### src/rtl/enemy_control.sv
// Enemy sprite controller: spawns an enemy, walks it one pixel per step toward a
// target base, and handles interception (explosion phase) and arrival (one-clk pulse).
module enemy_control #(
  parameter int OUT_WIDTH    = 8,
  parameter int X_SPAWN      = 255,
  parameter int Y_SPAWN      = 0,
  parameter int X_TARGET     = 64,
  parameter int Y_TARGET     = 128,
  parameter int X_PARK       = 0,
  parameter int STEP_DIV     = 2,
  parameter int DESTROY_TIME = 3
) (
  input  logic                 clk,
  input  logic                 rst,
  input  logic                 frame_tick,
  input  logic                 spawn,
  input  logic                 hit,
  output logic [OUT_WIDTH-1:0] xenemy,
  output logic [OUT_WIDTH-1:0] yenemy,
  output logic                 enemy_active,
  output logic                 enemy_destroyed,
  output logic                 enemy_arrived
);

  localparam logic [2:0] S_RESET     = 3'd0;
  localparam logic [2:0] S_IDLE      = 3'd1;
  localparam logic [2:0] S_FLYING    = 3'd2;
  localparam logic [2:0] S_DESTROYED = 3'd3;
  localparam logic [2:0] S_ARRIVED   = 3'd4;

  localparam logic [OUT_WIDTH-1:0] X_SPAWN_C  = OUT_WIDTH'(X_SPAWN);
  localparam logic [OUT_WIDTH-1:0] Y_SPAWN_C  = OUT_WIDTH'(Y_SPAWN);
  localparam logic [OUT_WIDTH-1:0] X_TARGET_C = OUT_WIDTH'(X_TARGET);
  localparam logic [OUT_WIDTH-1:0] Y_TARGET_C = OUT_WIDTH'(Y_TARGET);
  localparam logic [OUT_WIDTH-1:0] X_PARK_C   = OUT_WIDTH'(X_PARK);

  // One counter serves both the step divider and the explosion timer.
  localparam int CNT_MAX = (STEP_DIV > DESTROY_TIME) ? STEP_DIV : DESTROY_TIME;
  localparam int CNT_W   = (CNT_MAX > 1) ? $clog2(CNT_MAX) : 1;
  localparam logic [CNT_W-1:0] STEP_LAST    = CNT_W'(STEP_DIV - 1);
  localparam logic [CNT_W-1:0] DESTROY_LAST = CNT_W'(DESTROY_TIME - 1);

  logic [2:0]           state_q, state_d;
  logic [OUT_WIDTH-1:0] x_q, x_d, y_q, y_d;
  logic [CNT_W-1:0]     cnt_q, cnt_d;
  logic                 active_q, active_d;
  logic                 destroyed_q, destroyed_d;
  logic                 arrived_q, arrived_d;
  logic [OUT_WIDTH-1:0] step_x, step_y;

  // Each axis moves one unit toward its target and never overshoots.
  always_comb begin
    if (x_q > X_TARGET_C)      step_x = x_q - OUT_WIDTH'(1);
    else if (x_q < X_TARGET_C) step_x = x_q + OUT_WIDTH'(1);
    else                       step_x = x_q;
    if (y_q > Y_TARGET_C)      step_y = y_q - OUT_WIDTH'(1);
    else if (y_q < Y_TARGET_C) step_y = y_q + OUT_WIDTH'(1);
    else                       step_y = y_q;
  end

  always_comb begin
    // NOTE: every signal gets a default here so no path leaves it unassigned (no latch).
    state_d = state_q;
    x_d     = x_q;
    y_d     = y_q;
    cnt_d   = cnt_q;
    case (state_q)
      S_RESET: begin
        state_d = S_IDLE;
        x_d     = X_PARK_C;
        y_d     = Y_SPAWN_C;
        cnt_d   = '0;
      end
      S_IDLE: begin
        x_d   = X_PARK_C;
        y_d   = Y_SPAWN_C;
        cnt_d = '0;
        if (spawn) begin
          state_d = S_FLYING;
          x_d     = X_SPAWN_C;
        end
      end
      S_FLYING: begin
        // A hit freezes the enemy where it is, even on its final step.
        if (hit) begin
          state_d = S_DESTROYED;
          cnt_d   = '0;
        end else if (frame_tick) begin
          if (cnt_q == STEP_LAST) begin
            cnt_d = '0;
            x_d   = step_x;
            y_d   = step_y;
            if (step_x == X_TARGET_C && step_y == Y_TARGET_C) state_d = S_ARRIVED;
          end else begin
            cnt_d = cnt_q + CNT_W'(1);
          end
        end
      end
      S_DESTROYED: begin
        if (frame_tick) begin
          if (cnt_q == DESTROY_LAST) begin
            state_d = S_IDLE;
            cnt_d   = '0;
            x_d     = X_PARK_C;
            y_d     = Y_SPAWN_C;
          end else begin
            cnt_d = cnt_q + CNT_W'(1);
          end
        end
      end
      S_ARRIVED: begin
        state_d = S_IDLE;
        x_d     = X_PARK_C;
        y_d     = Y_SPAWN_C;
      end
      default: begin
        state_d = S_RESET;
        x_d     = X_PARK_C;
        y_d     = Y_SPAWN_C;
        cnt_d   = '0;
      end
    endcase
  end

  // Status flags are decoded from the next state so they register alongside it.
  always_comb begin
    active_d    = (state_d == S_FLYING);
    destroyed_d = (state_d == S_DESTROYED);
    arrived_d   = (state_d == S_ARRIVED);
  end

  always_ff @(posedge clk) begin
    // NOTE: non-blocking assignments so all flops update from the same pre-edge values.
    if (rst) begin
      state_q     <= S_RESET;
      x_q         <= X_PARK_C;
      y_q         <= Y_SPAWN_C;
      cnt_q       <= '0;
      active_q    <= 1'b0;
      destroyed_q <= 1'b0;
      arrived_q   <= 1'b0;
    end else begin
      state_q     <= state_d;
      x_q         <= x_d;
      y_q         <= y_d;
      cnt_q       <= cnt_d;
      active_q    <= active_d;
      destroyed_q <= destroyed_d;
      arrived_q   <= arrived_d;
    end
  end

  assign xenemy          = x_q;
  assign yenemy          = y_q;
  assign enemy_active    = active_q;
  assign enemy_destroyed = destroyed_q;
  assign enemy_arrived   = arrived_q;

endmodule

### config.mk
export PLATFORM = asap7
export DESIGN_NAME = enemy_control
export DESIGN_NICKNAME = d
export VERILOG_FILES = /design/src/rtl/enemy_control.sv
export SDC_FILE = /design/constraint.sdc
export NUM_CORES = 1
export LEC_CHECK = 0
export CORE_MARGIN = 1
export CORE_UTILIZATION = 25
export CORNER = WC
export CTS_BUF_LIST = BUFx4_ASAP7_75t_R BUFx8_ASAP7_75t_R BUFx16f_ASAP7_75t_R
export CTS_CLUSTER_SIZE = 25
export DETAILED_ROUTE_END_ITERATION = 8
export DONT_BUFFER_PORTS = 1
export GPL_TIMING_DRIVEN = 0
export PLACE_DENSITY_LB_ADDON = 0.1
export SLEW_MARGIN = 25
export SYNTH_ARGS = -nofsm -noshare
export SYNTH_HDL_FRONTEND = slang
export SYNTH_SLANG_ARGS = --single-unit
### constraint.sdc
# times in ps, capacitances in fF
create_clock -name clk -period 470 [get_ports clk]
set_input_delay 70.5 -clock clk [delete_from_list [all_inputs] [get_ports clk]]
set_output_delay 70.5 -clock clk [all_outputs]
set_load 1 [all_outputs]
### asap7_excerpts/config.mk
# From asap7/config.mk (excerpt)
# A value set with ?= is a default, which the design's own settings replace.
export DONT_USE_CELLS          = *x1p*_ASAP7* *xp*_ASAP7*
export DONT_USE_CELLS          += SDF* ICG*
export MIN_ROUTING_LAYER       ?= M2
export MIN_CLK_ROUTING_LAYER   ?= M4
export MAX_ROUTING_LAYER       ?= M7
### asap7_excerpts/tech.lef
# From asap7/lef/asap7_tech_1x_201209.lef (excerpt)
LAYER M2
  TYPE ROUTING ;
  DIRECTION HORIZONTAL ;
  WIDTH 0.018 ;
  PITCH 0.045 0.036 ;
END M2
LAYER M3
  TYPE ROUTING ;
  DIRECTION VERTICAL ;
  PITCH 0.036 ;
  WIDTH 0.018 ;
END M3
LAYER M4
  TYPE ROUTING ;
  DIRECTION HORIZONTAL ;
  PITCH 0.048 ;
  WIDTH 0.024 ;
END M4
LAYER M5
  TYPE ROUTING ;
  DIRECTION VERTICAL ;
  PITCH 0.048 ;
  WIDTH 0.024 ;
END M5
LAYER M6
  TYPE ROUTING ;
  DIRECTION HORIZONTAL ;
  PITCH 0.064 ;
  WIDTH 0.032 ;
END M6
LAYER M7
  TYPE ROUTING ;
  DIRECTION VERTICAL ;
  PITCH 0.064 ;
  WIDTH 0.032 ;
  TYPE ROUTING ;
  DIRECTION VERTICAL ;
END M7
# From asap7/lef/asap7sc7p5t_28_R_1x_220121a.lef (excerpt)
SITE asap7sc7p5t
  CLASS CORE ;
  SIZE 0.054 BY 0.270 ;
END asap7sc7p5t
### asap7_excerpts/setRC.tcl
# From asap7/setRC.tcl (excerpt)
# Resistance in kohm and capacitance in fF, per um of wire. Final timing uses extracted values instead.
set_layer_rc -layer M2 -resistance 4.62311E-02 -capacitance 1.84542E-01
set_layer_rc -layer M3 -resistance 3.63251E-02 -capacitance 1.53955E-01
set_layer_rc -layer M4 -resistance 2.03083E-02 -capacitance 1.89434E-01
set_layer_rc -layer M5 -resistance 1.93005E-02 -capacitance 1.71593E-01
set_layer_rc -layer M6 -resistance 1.18619E-02 -capacitance 1.76146E-01
set_layer_rc -layer M7 -resistance 1.25311E-02 -capacitance 1.47030E-01
set_wire_rc -signal -resistance 3.23151E-02 -capacitance 1.73323E-01
set_wire_rc -clock -resistance 5.13971E-02 -capacitance 1.44549E-01
### asap7_excerpts/cells.lib
/* Excerpt of the cell library that the flow read, with its values unchanged. It holds, for a
   selection of cell families, the type with the most total area after synthesis of run 1. Some
   cells of the worst setup path after layout of run 1 are included. Some of that path's arcs have
   their delay table, with only the index points near the path's slews and loads. Where several
   tables fit an arc's edges, the slowest sets its delay; tables that set no delay on this path are
   left out. The other tables are samples, cut to their first index points. All files have the units
   and conditions of the first. Other cells, attributes and tables are omitted. */
/* asap7/lib/NLDM/asap7sc7p5t_INVBUF_RVT_SS_nldm_220122.lib.gz */
library (asap7sc7p5t_INVBUF_RVT_SS_nldm_211120) {
  delay_model : table_lookup;
  capacitive_load_unit (1,ff);
  leakage_power_unit : "1pW";
  time_unit : "1ps";
  voltage_unit : "1V";
  nom_temperature : 100;
  nom_voltage : 0.63;
  operating_conditions (PVT_0P63V_100C) {
    process : 1;
    temperature : 100;
    voltage : 0.63;
  }
  lu_table_template (delay_template_7x7_x1) {
    variable_1 : input_net_transition;
    variable_2 : total_output_net_capacitance;
  }
  cell (BUFx6f_ASAP7_75t_R) {
    area : 0.1458;
    pin (Y) {
      direction : output;
      function : "A";
      timing () {
        related_pin : "A";
        timing_sense : positive_unate;
        timing_type : combinational;
        cell_fall (delay_template_7x7_x1) {
          index_1 ("20, 40");
          index_2 ("2.88, 5.76");
          values ( \
            "28.8082, 32.1925", \
            "35.6888, 39.0962" \
          );
        }
      }
    }
    pin (A) {
      direction : input;
      capacitance : 1.11924;
      rise_capacitance : 1.11924;
      fall_capacitance : 1.11802;
    }
  }
}
/* asap7/lib/NLDM/asap7sc7p5t_OA_RVT_SS_nldm_211120.lib.gz */
library (asap7sc7p5t_OA_RVT_SS_nldm_211120) {
  lu_table_template (delay_template_7x7_x1) {
    variable_1 : input_net_transition;
    variable_2 : total_output_net_capacitance;
  }
  cell (OA211x2_ASAP7_75t_R) {
    area : 0.11664;
    pin (Y) {
      direction : output;
      function : "(A1 * B * C) + (A2 * B * C)";
      timing () {
        related_pin : "A2";
        timing_sense : positive_unate;
        timing_type : combinational;
        cell_rise (delay_template_7x7_x1) {
          index_1 ("20, 40");
          index_2 ("1.44, 2.88");
          values ( \
            "41.541, 48.0157", \
            "47.8231, 54.2805" \
          );
        }
      }
    }
    pin (A1) {
      direction : input;
      capacitance : 0.452518;
      rise_capacitance : 0.450054;
      fall_capacitance : 0.452518;
    }
    pin (A2) {
      direction : input;
      capacitance : 0.481403;
      rise_capacitance : 0.481403;
      fall_capacitance : 0.480953;
    }
    pin (B) {
      direction : input;
      capacitance : 0.364942;
      rise_capacitance : 0.364942;
      fall_capacitance : 0.359935;
    }
    pin (C) {
      direction : input;
      capacitance : 0.375156;
      rise_capacitance : 0.375156;
      fall_capacitance : 0.368269;
    }
  }
}
/* asap7/lib/NLDM/asap7sc7p5t_SEQ_RVT_SS_nldm_220123.lib */
library (asap7sc7p5t_SEQ_RVT_SS_nldm_220123) {
  lu_table_template (delay_template_7x7) {
    variable_1 : input_net_transition;
    variable_2 : total_output_net_capacitance;
  }
  power_lut_template (passive_power_template_7x1) {
    variable_1 : input_transition_time;
  }
  cell (DFFHQNx1_ASAP7_75t_R) {
    area : 0.2916;
    leakage_power () {
      value : 3148.24;
    }
    pin (QN) {
      direction : output;
      function : "IQN";
      timing () {
        related_pin : "CLK";
        timing_sense : non_unate;
        timing_type : rising_edge;
        cell_fall (delay_template_7x7) {
          index_1 ("20, 40, 80");
          index_2 ("0.72, 1.44, 2.88");
          values ( \
            "74.375, 82.6789, 95.7604", \
            "81.2066, 89.5065, 102.591", \
            "91.8459, 100.137, 113.216" \
          );
        }
      }
    }
    pin (CLK) {
      direction : input;
      capacitance : 0.446638;
      rise_capacitance : 0.446567;
      fall_capacitance : 0.446638;
      internal_power () {
        when : "(!D * !QN)";
        fall_power (passive_power_template_7x1) {
          index_1 ("5, 10");
          values ( \
            "0.451302, 0.449199" \
          );
        }
      }
    }
    pin (D) {
      direction : input;
      capacitance : 0.524726;
      rise_capacitance : 0.524726;
      fall_capacitance : 0.518657;
    }
    ff (IQN,IQNN) {
      clocked_on : "CLK";
      next_state : "!D";
    }
  }
}
/* asap7/lib/NLDM/asap7sc7p5t_SIMPLE_RVT_SS_nldm_211120.lib.gz */
library (asap7sc7p5t_SIMPLE_RVT_SS_nldm_211120) {
  lu_table_template (delay_template_7x7_x1) {
    variable_1 : input_net_transition;
    variable_2 : total_output_net_capacitance;
  }
  cell (AND3x1_ASAP7_75t_R) {
    area : 0.08748;
    leakage_power () {
      value : 1507.8;
    }
    pin (Y) {
      direction : output;
      function : "(A * B * C)";
    }
    pin (A) {
      direction : input;
      capacitance : 0.548668;
      rise_capacitance : 0.547046;
      fall_capacitance : 0.548668;
    }
    pin (B) {
      direction : input;
      capacitance : 0.511133;
      rise_capacitance : 0.511133;
      fall_capacitance : 0.501984;
    }
    pin (C) {
      direction : input;
      capacitance : 0.510343;
      rise_capacitance : 0.510343;
      fall_capacitance : 0.499426;
    }
  }
  cell (AND4x1_ASAP7_75t_R) {
    area : 0.10206;
    pin (Y) {
      direction : output;
      function : "(A * B * C * D)";
      timing () {
        related_pin : "D";
        timing_sense : positive_unate;
        timing_type : combinational;
        cell_rise (delay_template_7x7_x1) {
          index_1 ("20, 40, 80");
          index_2 ("0.72, 1.44, 2.88");
          values ( \
            "46.4281, 52.9465, 63.9305", \
            "49.7909, 56.275, 67.2258", \
            "55.1889, 61.8948, 73.0476" \
          );
        }
      }
    }
    pin (A) {
      direction : input;
      capacitance : 0.553061;
      rise_capacitance : 0.552403;
      fall_capacitance : 0.553061;
    }
    pin (B) {
      direction : input;
      capacitance : 0.510941;
      rise_capacitance : 0.510941;
      fall_capacitance : 0.502132;
    }
    pin (C) {
      direction : input;
      capacitance : 0.507309;
      rise_capacitance : 0.507309;
      fall_capacitance : 0.496968;
    }
    pin (D) {
      direction : input;
      capacitance : 0.526481;
      rise_capacitance : 0.526481;
      fall_capacitance : 0.514802;
    }
  }
  cell (OR3x1_ASAP7_75t_R) {
    area : 0.08748;
    leakage_power () {
      value : 1201.74;
    }
    pin (Y) {
      direction : output;
      function : "(A) + (B) + (C)";
    }
    pin (A) {
      direction : input;
      capacitance : 0.549179;
      rise_capacitance : 0.549179;
      fall_capacitance : 0.548439;
    }
    pin (B) {
      direction : input;
      capacitance : 0.510903;
      rise_capacitance : 0.504309;
      fall_capacitance : 0.510903;
    }
    pin (C) {
      direction : input;
      capacitance : 0.511424;
      rise_capacitance : 0.50249;
      fall_capacitance : 0.511424;
    }
  }
  cell (OR4x1_ASAP7_75t_R) {
    area : 0.10206;
    pin (Y) {
      direction : output;
      function : "(A) + (B) + (C) + (D)";
      timing () {
        related_pin : "A";
        timing_sense : positive_unate;
        timing_type : combinational;
        cell_fall (delay_template_7x7_x1) {
          index_1 ("5, 10, 20");
          index_2 ("1.44, 2.88, 5.76, 11.52");
          values ( \
            "56.5222, 66.5801, 83.3008, 112.865", \
            "56.9817, 67.0799, 83.7848, 113.391", \
            "58.6737, 68.78, 85.5284, 115.071" \
          );
        }
      }
    }
    pin (A) {
      direction : input;
      capacitance : 0.553988;
      rise_capacitance : 0.553988;
      fall_capacitance : 0.55117;
    }
    pin (B) {
      direction : input;
      capacitance : 0.50988;
      rise_capacitance : 0.503481;
      fall_capacitance : 0.50988;
    }
    pin (C) {
      direction : input;
      capacitance : 0.505853;
      rise_capacitance : 0.497947;
      fall_capacitance : 0.505853;
    }
    pin (D) {
      direction : input;
      capacitance : 0.524946;
      rise_capacitance : 0.515291;
      fall_capacitance : 0.524946;
    }
  }
  cell (XNOR2x1_ASAP7_75t_R) {
    area : 0.17496;
    pin (Y) {
      direction : output;
      function : "(A * B) + (!A * !B)";
      timing () {
        related_pin : "B";
        timing_sense : negative_unate;
        timing_type : combinational;
        when : "!A";
        cell_rise (delay_template_7x7_x1) {
          index_1 ("40, 80");
          index_2 ("0.72, 1.44");
          values ( \
            "22.6811, 28.1263", \
            "28.1517, 34.8393" \
          );
        }
      }
    }
    pin (A) {
      direction : input;
      capacitance : 1.3931;
      rise_capacitance : 1.38115;
      fall_capacitance : 1.3931;
    }
    pin (B) {
      direction : input;
      capacitance : 1.40192;
      rise_capacitance : 1.39616;
      fall_capacitance : 1.40192;
    }
  }
}
Word level (Yosys, flattened, before mapping)
Cells that the tools add are included.
Cells by class
  add/subtract/negate cells: 5
  mux-type cells: 29
  reduce and logical (&&, ||, !) cells: 5
  eq/ne operators: 17
  magnitude comparators: 4
  bitwise logic cells: 1
Operator list (count)
  $mux 8: 13
  $pmux 8 s3: 1
  $mux 3: 7
  $add 8x1->8 const B: 2
  $pmux 8 s2: 1
  $sub 8x1->8 const B: 2
  $eq 3x2->1 const B: 4
  $pmux 3 s4: 1
  $mux 2: 5
  $ne 2x2->1 const B: 5
  $eq 8x7->1 const B: 1
  $eq 8x8->1 const B: 1
  $gt 8x7->1 const B: 1
  $gt 8x8->1 const B: 1
  $lt 8x7->1 const B: 1
  $lt 8x8->1 const B: 1
  $eq 3x3->1 const B: 2
  $pmux 2 s3: 1
  $reduce_and 5->1: 1
  $eq 3x1->1 const B: 1
  $logic_not 3->1: 1
  $ne 3x3->1 const B: 1
  $reduce_and 3->1: 1
  $add 2x1->2 const B: 1
  other kinds (5): 5
Word-level totals
  flip-flop bits (word level): 24
  output and inout port bits: 19
  input port bits: 5
  logic and storage cells: 68

Logic depth before layout (Yosys ltp)
Gate-level depths: netlist of run 1.
  depth after elaboration: 11
  mapped depth: 8
  gate-level depth less buffers: 7

Worst setup path after synthesis of run 1
Ideal clock, no wire load.
  kind: register to register
  from: reg x_q[5], in the netlist xenemy[5]
  to: reg arrived_q, in the netlist enemy_arrived
  library setup time: 29.3 ps
  slack: -14.1 ps
  period minus slack after synthesis: 484.1 ps
  arrival time: 454.8 ps
  buffers on the path: 0
  cell stages (with the launch flop): 8
  required time: 440.7 ps
  cells stage by stage: DFFHQNx1 > AND3x1 > AND4x1 > XNOR2x2 > AOI21x1 > AND4x1 > AND4x1 > AND3x2
Between the ends
  longest elaborated chain between the ends: 11
  elaborated cells between the ends (all ways): 14
  those cells by class: 2 x add/sub; 2 x order compare; 2 x eq/ne; 7 x mux; 1 x reduce/logical
RTL lines
  start: declaration: line 44  | logic [OUT_WIDTH-1:0] x_q, x_d, y_q, y_d;
  start signal: assignment: line 136  | x_q <= X_PARK_C;
  start signal: assignment: line 144  | x_q <= x_d;
  $add 8x1->8 / $lt 8x7->1 (equally long branches): line 54  | else if (x_q < X_TARGET_C) step_x = x_q + OUT_WIDTH'(1);
  $mux 8: line 54
  $mux 8 *: line 53  | if (x_q > X_TARGET_C) step_x = x_q - OUT_WIDTH'(1);
  $eq 8x7->1 *: line 93  | if (step_x == X_TARGET_C && step_y == Y_TARGET_C) state_d = S_ARRIVED;
  $logic_and 1x1->1 *: line 93
  $mux 3 *: line 93
  $mux 3 *: line 89  | if (cnt_q == STEP_LAST) begin
  $mux 3 *: line 88  | end else if (frame_tick) begin
  $mux 3 *: line 85  | if (hit) begin
  $pmux 3 s4 *: line 67  | case (state_q)
  $eq 3x3->1 *: line 129  | arrived_d = (state_d == S_ARRIVED);
  end signal: assignment: line 149  | arrived_q <= arrived_d;
  end: declaration: line 48  | logic arrived_q, arrived_d;
Mark *: on every way between the ends. The rest lies on a longest branch, timed or not.
A chain may end at the register's enable or synchronous reset.

Final worst setup path of run 1
  from: reg y_q[1], in the netlist yenemy[1]
  to: reg arrived_q, in the netlist enemy_arrived
Between the ends
  longest elaborated chain between the ends: 11
  elaborated cells between the ends (all ways): 14
  those cells by class: 2 x add/sub; 2 x order compare; 2 x eq/ne; 7 x mux; 1 x reduce/logical
RTL lines
  start: declaration: line 44
  start signal: assignment: line 145  | y_q <= y_d;
  $add 8x1->8 / $lt 8x8->1 (equally long branches): line 57  | else if (y_q < Y_TARGET_C) step_y = y_q + OUT_WIDTH'(1);
  $mux 8: line 57
  $mux 8 *: line 56  | if (y_q > Y_TARGET_C) step_y = y_q - OUT_WIDTH'(1);
  $eq 8x8->1 *: line 93
  $logic_and 1x1->1 *: line 93
  $mux 3 *: line 93
  $mux 3 *: line 89
  $mux 3 *: line 88
  $mux 3 *: line 85
  $pmux 3 s4 *: line 67
  $eq 3x3->1 *: line 129
Marks and branches as above.

Cells and area after synthesis of run 1, for the excerpt's cell types
Instances and area
  DFFHQNx1: count 23, area 6.707 um2
  OR3x1: count 20, area 1.750 um2
  AND3x1: count 15, area 1.312 um2
  OA211x2: count 8, area 0.933 um2
  BUFx6f: count 6, area 0.875 um2
  AND4x1: count 6, area 0.612 um2
  OR4x1: count 6, area 0.612 um2
  XNOR2x1: count 2, area 0.350 um2
  other types (28): count 141, area 13.778 um2
  all cells: count 227, area 26.929 um2

Slew, load and delay along the final worst setup path of run 1
With extracted wires. A load is pins plus wire; the timer also models wire resistance, so a delay can differ from the table's value at that load.
Start of the path
  kind: register to register
  launch clock arrival: 76.7 ps
Arcs
  DFFHQNx1: timing arc CLK->QN, edge in and out rise->fall, input wire delay 0.0 ps, input transition 38.9 ps, output load 1.13 fF, arc delay 85.5 ps
  BUFx6f: timing arc A->Y, edge in and out fall->fall, input wire delay 0.0 ps, input transition 35.6 ps, output load 3.39 fF, arc delay 34.7 ps
  OR2x6: timing arc A->Y, edge in and out fall->fall, input wire delay 0.2 ps, input transition 13.6 ps, output load 2.11 fF, arc delay 39.6 ps
  OR4x1: timing arc A->Y, edge in and out fall->fall, input wire delay 0.2 ps, input transition 16.4 ps, output load 2.95 fF, arc delay 68.4 ps
  XNOR2x1: timing arc B->Y, edge in and out fall->rise, input wire delay 0.3 ps, input transition 45.7 ps, output load 0.57 fF, arc delay 22.3 ps
  OA211x2: timing arc A2->Y, edge in and out rise->rise, input wire delay 0.0 ps, input transition 26.5 ps, output load 2.24 fF, arc delay 47.1 ps
  AND5x1: timing arc E->Y, edge in and out rise->rise, input wire delay 0.4 ps, input transition 28.2 ps, output load 0.71 fF, arc delay 63.1 ps
  AND4x1: timing arc D->Y, edge in and out rise->rise, input wire delay 0.1 ps, input transition 25.5 ps, output load 1.53 fF, arc delay 54.5 ps
  AND3x2: timing arc C->Y, edge in and out rise->rise, input wire delay 0.2 ps, input transition 34.5 ps, output load 1.00 fF, arc delay 45.6 ps
End of the path
  arrival time: 539.0 ps
  required time: 528.8 ps
  slack: -10.2 ps

==> results.md, run 1 <==
* Largest net degree at the start of global routing at 14
* Port bufs at 0
* Area occupied by registers at 6.71 um^2
* CP arrival at 539 ps
* Worst Hold Class: primary input to flop
* Async set-reset flop share out of synthesis at 0
* Post-Route WL at 641 um
* DRC viols at 0
* Number of diodes at 0
* CTS tree: done
* Drt first pass iters at 3
* Netlist cell types at 36
* Violated checks: setup timing
* Dpl ws at -37.3 ps
* Final-report hold violation count at 0
* Clk pwr share at 0.199
* Area leader, netlist: DFFHQNx1
* Cell area after synthesis at 26.9 um^2
* Share of cells above drive strength 1 at 0.390
* Share of the synthesized area in the top cell type at 0.249
* GRT overflow at 0
* Fillers at 544
* Dominant synthesized flop cell: DFFHQNx1
* Hold_ws at 6.66 ps
* DIE AREA at 153 um^2
* Vias in the first global route at 1863
* Slew Viols, Final at 0
* DR vias/cell at 6.33
* Top-level port count at 24
* Core Region at 106 um^2
* Area grow syn2layout at 19.0%
* Pwr Density at 3830 nW/um^2
* Peak Freq at 2080 MHz
* Area of the multi-input gates at 17.8 um^2
* Setup-failing EPs final at 2
* Crit Path Category: flop to flop
* Most frequent cells after synthesis: INVx1, DFFHQNx1, OR3x1
* Net switching power at 0.0414 mW
* Worst-Skew Late Latency at 78 ps
* Top-count cell post-synth: INVx1
* Flop pwr share at 0.420
* Worst Clk Skew at 4.08 ps
* Global-route wire length before repair at 980 um
* CP Capture Type: flop
* Worst-Margin Slew at 100 ps
* Worst-path clk slew at 40 ps
* Outcome: finished, violations left
* Fin crit share at 1.02
* Initial Util at 0.254
* Register area share after synthesis at 0.249
* Internal Dissipation at 0.0807 mW
* LEAKAGE at 424 nW
* Fin cells at 330
* Sink Count at 23
* DP Cell Count at 303
* Num rows at 38
* Routed Antenna Nets at 0
* Wirelength per Cell at 1.94 um
* Average size of a mapped cell at 0.119 um^2
* Core Util, Final at 0.303
* CP max FO at 5
* Final Worst Setup Slack at -10.2 ps
* Syn_nets at 232
* Setup slack, reg-to-reg at -10 ps
* CP Launch Type: flop
* Final Wtd Congestion at 0.520
* Height of the chip at 12.4 um
* Final min period at 480 ps
* Global Route Usage Sum at 0.0507
* Yosys reg bits at 23
* H-tree levels at 1
* Max-Slew Margin vs Limit at 0.688
* # Max-Cap Violations at 0
* Ranking of synthesized cells by area: DFFHQNx1, OR3x1, AND3x1
* CTS buffer count at 3
* Sw Ratio at 0.338
* Post-Syn Instances at 227
* Clock Tree Buf Depth at 2
* DRT iter0 DRCs at 37
* Worst EP required at 529 ps
* Vias at 2089
* Root buffer cell: BUFx4
* Die Width at 12.4 um
* Synth warnings at 1
* Combinational share of power at 0.381
* RSZ-0062 raised after global routing: true
* Max IR drop VDD at 0.000962 V
* Net count, final at 260
* Post-DP HPWL at 480 um
==> through the flow <==
stage               TNS [ps]  power, mW  area [um^2]
CTS                    -23.9      0.121         30.8
detailed placement     -58.8     0.0951         29.2
finish                 -14.4      0.123         32.0
global placement       -61.0     0.0953         29.2
global route           -38.4      0.127         32.0
floorplan              -3.38     0.0900         27.0
==> power by group through the flow <==
stage	Combinational (mW)	Sequential (mW)	Clock, mW
global route	0.0490	0.0516	0.0262
finish	0.0467	0.0515	0.0244
detailed placement	0.0413	0.0538	0
floorplan	0.0366	0.0534	0
global placement	0.0415	0.0538	0
CTS	0.0444	0.0514	0.0252
==> layout make-up <==
cell class,count,area share
Sequential cell,23,0.209
Inverter,26,0.0373
Clock inverter,1,0.00182
Timing Repair Buffer,23,0.0555
Tap cell,76,0.0692
Buffer,18,0.0628
Multi-Input combinational cell,160,0.554
Clock buffer,3,0.00956
==> critical path, cell delays in order, from the launching register on <==
cell      delay [ps]
DFFHQNx1          86
BUFx6f            35
OR2x6             40
OR4x1             68
XNOR2x1           22
OA211x2           47
AND5x1            63
AND4x1            54
AND3x2            46
==> final timing paths <==
kind / from / to / cells past startpoint
worst min-delay path: hit / enemy_arrived$_SDFF_PP0_ / 2
worst max-delay path: yenemy[1]$_SDFFE_PP0P_ / enemy_arrived$_SDFF_PP0_ / 8
worst max register to register: yenemy[1]$_SDFFE_PP0P_ / enemy_arrived$_SDFF_PP0_ / 8
worst min register to register: yenemy[7]$_SDFFE_PP0P_ / yenemy[7]$_SDFFE_PP0P_ / 2
==> logic make-up (layout without fill, tap and decap cells) <==
kind of cell	Yosys count	in the layout	synth area share
AO/OA/AOI/OAI	60	60	0.270
XOR/XNOR	6	6	0.0368
buffers and inverters	44	71	0.113
flip-flops	23	23	0.249
AND/OR/NAND/NOR	94	94	0.332
==> per-layer routing <==
| layer | vias up | wire [um] | track usage |
|---|---|---|---|
| M7 | - | 0 | 0 |
| M6 | 0 | 0 | 0 |
| M5 | 0 | 16 | 0.0117 |
| M4 | 19 | 30 | 0.0134 |
| M3 | 69 | 330 | 0.107 |
| M2 | 1138 | 264 | 0.113 |
| M1 | 863 | - | - |
==> registers in the layout, summed over array words and instances, names as in the netlist <==
| signal | cells |
|---|---|
| enemy_destroyed | 1 |
| yenemy | 8 |
| state_q | 2 |
| enemy_active | 1 |
| cnt_q | 2 |
| xenemy | 8 |
| enemy_arrived | 1 |
==> cells in the final DEF (no fill, tap or decap), types with 2 or more instances in the layout <==
cell type   n
AND3x2      2
BUFx4       3
AOI21x1    11
DFFHQNx1   23
BUFx2      26
OR3x1      20
OAI21x1     3
NOR2x1     12
XNOR2x2     3
XNOR2x1     2
INVx1      24
AND4x1      5
OR5x1       3
OR4x1       6
AND4x2      2
AND3x1     13
INVx2       2
BUFx3       4
OR2x2       3
AO21x1     10
OA22x2      7
OAI22x1     6
BUFx4f      2
AND5x1      5
AOI211x1    2
OA211x2     8
BUFx6f      9
NAND2x1     9
AND2x2      7
OA21x2     10
==> timing repair <==
action                                  CTS  global route
resized for setup                         5             7
pin swaps                                10            16
endpoints found under the setup margin    2             8
endpoints found under the hold margin     1             0
hold buffers                              1             0
setup buffers                            12            10
(Power assumes the default switching activity.)
==> run 2: changes to the inputs <==
Settings changed: CELL_PAD_IN_SITES_DETAIL_PLACEMENT set to 1, CELL_PAD_IN_SITES_GLOBAL_PLACEMENT set to 1, GPL_TIMING_DRIVEN 0 to 1, MAX_ROUTING_LAYER set to M5.
==> results.md, run 2 (synthesis gave the netlist of run 1 again) <==
* Setup TNS at -5.76 ps (+8.69 ps)
* GRT overflow at 0 (unchanged)
* Number of cells on the critical path at 7 (-1)
* Sink Count at 23 (unchanged)
* Worst R2R End: enemy_arrived$_SDFF_PP0_
* Worst Hold Class: primary input to flop
* Worst-path cell chain: OR2x6, OR4x1, XNOR2x1, OA211x2, AND5x1, AND4x1, AND3x2
* Worst-Skew Late Latency at 77 ps (about the same)
* Worst Clk Skew at 4.37 ps (+0.289 ps)
* Post-Route WL at 732 um (+14%)
* Net count, final at 286 (+10%)
* Setup slack, reg-to-reg at -6 ps (+4 ps)
* Setup-failing EPs final at 1 (-1)
* Peak Freq at 2100 MHz (+0.93%)
* Root buffer cell: BUFx4
* CP Launch Type: flop
* Worst r2r src: yenemy[0]$_SDFFE_PP0P_
* Violated checks: setup timing
* Core Region at 106 um^2 (unchanged)
* Port bufs at 0 (unchanged)
* Worst-path clk slew at 40 ps (about the same)
* Worst path bufs/invs at 0 (-1)
* Top-level port count at 24 (unchanged)
* Vias in the first global route at 2220 (+19%)
* Pwr Density at 3770 nW/um^2 (-1.5%)
* Core Util, Final at 0.312 (+0.00923)
* Area of the multi-input gates at 17.2 um^2 (-3.0%)
* Crit. Startpoint: yenemy[0]$_SDFFE_PP0P_
* Fillers at 658 (+21%)
* Routed Antenna Nets at 0 (unchanged)
* Drt first pass iters at 4 (+1)
* Die Width at 12.4 um (unchanged)
* Total chip power at 0.124 mW (+1.5%)
* # Max-Cap Violations at 0 (unchanged)
* H-tree levels at 1 (unchanged)
* Outcome: finished, violations left
* RSZ-0062 raised after global routing: true
* Final Wtd Congestion at 0.565 (+8.6%)
* Max IR drop VDD at 0.000998 V (+3.8%)
* Final min period at 476 ps (-4.41 ps)
* Initial Util at 0.254 (unchanged)
* Worst-Margin Slew at 120 ps (+19.7 ps)
* Global Route Usage Sum at 0.0759 (+0.0252)
* Vias at 2275 (+8.9%)
* CTS buffer count at 3 (unchanged)
* Clock Tree Buf Depth at 2 (unchanged)
* Share of cells above drive strength 1 at 0.429 (+0.0388)
* Leading cell type in the layout, fill and taps excluded: BUFx2
* Delay-heaviest family, CP: simple AND/OR/NAND/NOR gates
* Reg2reg path depth at 7 (-1)
* LEAKAGE at 452 nW (+6.7%)
* Final-report hold violation count at 0 (unchanged)
* CP max FO at 4 (-1)
* Final Worst Setup Slack at -5.76 ps (+4.41 ps)
* Commonest non-fill, non-tap cells in the layout: BUFx2, INVx1, DFFHQNx1, OR3x1, AND3x1
* Height of the chip at 12.4 um (unchanged)
* Worst EP required at 528 ps (about the same)
* DRC viols at 0 (unchanged)
* Fin crit share at 1.01 (-0.00938)
* Slowest CP cell: DFFHQNx1
* Wirelength per Cell at 2.06 um (+5.9%)
* Area grow syn2layout at 22.6%
* DR vias/cell at 6.39 (+0.95%)
* Slew Viols, Final at 0 (unchanged)
* CP Capture Type: flop
* Area occupied by registers at 6.71 um^2 (unchanged)
* Worst Setup EP: enemy_arrived$_SDFF_PP0_
* Crit Path Category: flop to flop
* Post-DP HPWL at 568 um (+18%)
* Global-route wire length before repair at 1130 um (+16%)
* Dpl ws at -9.82 ps (+27.5 ps)
* Number of diodes at 0 (unchanged)
* CTS tree: done
* DRT iter0 DRCs at 22 (-41%)
* CP arrival at 534 ps (-5 ps)
* Largest net degree at the start of global routing at 15 (+1)
* CP max stage delay at 108 ps (+22 ps)
* Num rows at 38 (unchanged)
* Max-Slew Margin vs Limit at 0.626 (-0.0616)
* DIE AREA at 153 um^2 (unchanged)
[run 2: changes by cell type in the layout (fill, tap and decap cells not counted)]
cell / delta
NAND3x2: -1
BUFx3: +5
NAND2x1: +1
NOR2x2: -1
BUFx2: +28
AND3x1: +1
BUFx4f: -2
NAND3x1: +1
BUFx6f: -5
AND5x2: -1
NOR2x1: +1
AND5x1: +1
AND3x4: -1
NAND2x2: -1
[run 2: repair_timing]
item / in CTS / in global routing
setup endpoints to repair: 2 / 8
setup buffers: 0 / 4
gates resized for setup: 4 / 2
pin swaps: 7 / 4
hold buffers: 16 / 2
hold endpoints to repair: 16 / 1
[run 2: metal layers]
metal | GRT usage | routed length (um) | up-vias
M7 | - | 0 | -
M6 | - | 0 | 0
M5 | 0.0122 | 15 | 0
M4 | 0.0113 | 26 | 14
M3 | 0.129 | 383 | 67
M2 | 0.127 | 307 | 1278
M1 | - | - | 916
[run 2: per-stage QoR]
stage / instance area, um^2 / cells / hold slack [ps]
after floorplan: 27.0 / 227 / 87.1
after global placement: 30.9 / 330 / 64.4
after detailed placement: 30.9 / 330 / 65.5
after CTS: 32.5 / 350 / 0.120
after global routing: 33.0 / 356 / 2.56
final: 33.0 / 356 / 6.61
[run 2: worst min-delay path by stage]
| stage | start | end | slack, ps | depth (start not counted) |
|---|---|---|---|---|
| final | rst | enemy_active$_SDFF_PP0_ | 7 | 2 |
| after global routing | rst | enemy_active$_SDFF_PP0_ | 3 | 2 |
| after CTS | rst | xenemy[2]$_SDFFE_PP0P_ | 0.1 | 2 |
| after detailed placement | rst | xenemy[3]$_SDFFE_PP0P_ | 66 | 1 |
| after global placement | rst | xenemy[2]$_SDFFE_PP0P_ | 64 | 1 |
| after floorplan | hit | enemy_active$_SDFF_PP0_ | 87 | 2 |
[run 2: cell type report]
| type | count | share of cell area |
|---|---|---|
| inverter | 26 | 0.0362 |
| tap | 76 | 0.0671 |
| multi-input combinational | 160 | 0.522 |
| timing repair buffer | 67 | 0.161 |
| clock inverter | 1 | 0.00177 |
| sequential | 23 | 0.203 |
| clock buffer | 3 | 0.00928 |
[run 2: where the power goes]
group / total [mW] / internal [mW] / switching (mW) / leakage (nW)
clock network: 0.0243 / 0.00952 / 0.0147 / 5.66
logic: 0.0485 / 0.0237 / 0.0244 / 387
registers: 0.0516 / 0.0493 / 0.00223 / 60.1
total: 0.124 / 0.0826 / 0.0414 / 452
[run 2: worst reg2reg max path, delay by kind of cell, from the launching register on]
family          cells  stage delay [ps]
simple gates        5              282
flops               1              108
xor+xnor            1               23
compound gates      1               44
==> run 3: changes to the inputs <==
Settings changed: ABC_AREA set to 1.
Clock period 470 ps to 560 ps, I/O delays scaled along.
==> results.md, run 3 <==
* Outcome: finished, final reports clean
* Dominant synthesized flop cell: DFFHQNx1
* Complex-gate fraction of the synthesized area at 0.218 (-0.0512)
* Setup-failing EPs final at 0 (-1)
* Post-Route WL at 694 um (-5.2%)
* Largest family of logic cells by synthesized area: simple AND/OR/NAND/NOR gates
* Area grow syn2layout at 5.79%
* CP Launch Type: flop
* Max IR drop VDD at 0.00124 V (+24%)
* CTS buffer count at 3 (unchanged)
* Vias at 2032 (-11%)
* Net switching power at 0.0640 mW (+55%)
* Clock Tree Buf Depth at 2 (unchanged)
* CP Capture Type: flop
* Wirelength per Cell at 1.99 um (-3.3%)
* Top-count cell post-synth: INVx1
* Cts repair resizes at 0 (-4)
* Final min period at 470 ps (-6.02 ps)
* # Max-Cap Violations at 0 (unchanged)
* Leading cell type in the layout, fill and taps excluded: INVx1
* Most frequent cells after synthesis: INVx1, AND2x2, NAND2x1
* Average size of a mapped cell at 0.113 um^2 (-4.4%)
* Slew Viols, Final at 0 (unchanged)
* Worst EP required at 623 ps (+95 ps)
* Worst Clk Skew at 5.35 ps (+0.977 ps)
* Worst Hold Class: primary input to flop
* Crit Path Category: flop to flop
* Hold Path Origin: rst
* Number of diodes at 0 (unchanged)
* GRT overflow at 0 (unchanged)
* Post-synthesis xor/xnor area fraction at 0.0207 (-0.0161)
* Area of placed instances at 32.1 um^2 (+3.7%)
* Area leader, netlist: DFFHQNx1
* Post-DP HPWL at 567 um (-0.18%)
* Final-report hold violation count at 0 (unchanged)
* Worst-Margin Slew at 187 ps (+67.7 ps)
* Pwr Density at 4800 nW/um^2 (+27%)
* Root buffer cell: BUFx4
* Synth warnings at 1 (unchanged)
* Net count, final at 275 (-3.8%)
* Async set-reset flop share out of synthesis at 0 (unchanged)
* Worst-path clk slew at 44 ps (+4 ps)
* RSZ-0062 raised after global routing: false
* DRT iter0 DRCs at 36 (+64%)
* Global Route Usage Sum at 0.0641 (-0.0118)
* Initial Util at 0.259 (+0.00455)
* DIE AREA at 172 um^2 (+13%)
* Peak Freq at 2130 MHz (+1.3%)
* Adder-cell share of the synthesized area at 0 (unchanged)
* Port bufs at 0 (unchanged)
* DRC viols at 0 (unchanged)
* Clk pwr share at 0.197 (+0.002)
* Netlist cell types at 35 (-2.8%)
* Post-route cell area at 32.8 um^2 (-0.75%)
* Worst-Skew Late Latency at 80 ps (+3 ps)
* Fin crit share at 0.839 (-0.173)
* Vias in the first global route at 2028 (-8.6%)
* CP max FO at 5 (+1)
* Sw Ratio at 0.407 (+0.0747)
* LEAKAGE at 418 nW (-7.6%)
* Share of cells above drive strength 1 at 0.275 (-0.153)
* Share of the synthesized area in the top cell type at 0.217 (-0.0325)
* Drt first pass iters at 2 (-2)
* Largest net degree at the start of global routing at 18 (+3)
* Max-Slew Margin vs Limit at 0.415 (-0.211)
* Top-level port count at 24 (unchanged)
* Fin cells at 349 (-2.0%)
* CP arrival at 533 ps (about the same)
* H-tree levels at 1 (unchanged)
* Core Region at 120 um^2 (+13%)
* Post-Syn Instances at 273 (+20%)
* Ranking of synthesized cells by area: DFFHQNx1, AND2x2, NAND2x1
* Combinational share of power at 0.475 (+0.085)
* Die Width at 13.1 um (+6.1%)
* DP Cell Count at 344 (+4.2%)
* Worst r2r src: xenemy[0]$_SDFFE_PP0P_
* Post-synthesis simple-gate area fraction at 0.421 (+0.0890)
* Setup TNS at 0 ps (+5.76 ps)
* Register area share after synthesis at 0.217 (-0.0325)
* Sink Count at 23 (unchanged)
* Num rows at 40 (+5.3%)
* Crit. Startpoint: xenemy[0]$_SDFFE_PP0P_
* DR vias/cell at 5.82 (-8.9%)
* CTS tree: done
* Flop pwr share at 0.329 (-0.086)
* Final Wtd Congestion at 0.539 (-4.6%)
* Commonest non-fill, non-tap cells in the layout: INVx1, AND2x2, NAND2x1, NOR2x1, DFFHQNx1
* Global-route wire length before repair at 1090 um (-4.0%)
* Internal Dissipation at 0.0928 mW (+12%)
* Cell area after synthesis at 31.0 um^2 (+15%)
* Syn_nets at 278 (+20%)
* Height of the chip at 13.1 um (+6.1%)
* Routed Antenna Nets at 0 (unchanged)
* Yosys reg bits at 23 (unchanged)
-- run 3: logic make-up after synthesis --
family / count (synthesis)
simple gates: 125
compound gates: 62
buf+inv: 59
xor+xnor: 4
flops: 23
-- run 3: worst paths after layout --
| check | endpoint | slack, ps | cells past startpoint |
|---|---|---|---|
| min reg2reg | cnt_q[0]$_SDFFE_PP0P_ | 110 | 2 |
| max reg2reg | enemy_active$_SDFF_PP0_ | 90 | 11 |
| min | cnt_q[0]$_SDFFE_PP0P_ | 7 | 2 |
| max | enemy_active$_SDFF_PP0_ | 90 | 11 |
-- run 3: worst max-delay path: stages (launching register included) --
cell      delay, ps
DFFHQNx1        125
NAND2x2          50
NOR2x2           39
NAND2x2          29
NOR2x2           21
NAND2x1          29
OAI21x1          34
NAND3x1          36
NOR2x1           22
NAND2x1          20
OAI21x1          21
AOI211x1         24
-- run 3: per-stage QoR --
stage	hold slack [ps]	worst slack (ps)	utilization	power, mW
detailed placement	76.6	90.5	0.268	0.129
global route	4.57	68.5	0.274	0.165
CTS	3.81	86.3	0.274	0.160
finish	6.59	90.3	0.274	0.157
floorplan	101	129	-	0.123
global placement	77.1	89.9	0.268	0.130
-- run 3: area by class of cell --
type | instances | area (um^2)
Clock buffer | 4 | 0.627
Fill cell | 662 | 86.8
Inverter | 50 | 2.58
Multi-Input combinational cell | 191 | 20.4
Sequential cell | 23 | 6.71
Tap cell | 80 | 2.33
Timing Repair Buffer | 1 | 0.0729
-- run 3: power by group through the flow --
stage | Sequential (mW) | Combinational [mW] | Clock (mW)
floorplan | 0.0513 | 0.0720 | 0
CTS | 0.0519 | 0.0761 | 0.0321
global placement | 0.0537 | 0.0760 | 0
finish | 0.0517 | 0.0746 | 0.0309
global route | 0.0523 | 0.0798 | 0.0331
detailed placement | 0.0537 | 0.0755 | 0
-- run 3: metal layers --
metal	track usage	wire length, um
M7	-	0
M6	-	0
M5	0.0144	20
M4	0.0124	27
M3	0.0997	332
M2	0.112	313
-- run 3: timing repair --
item                                   4_1_cts  5_1_grt
endpoints found under the hold margin        5        0
hold buffers                                 1        0
setup buffers                                0        0
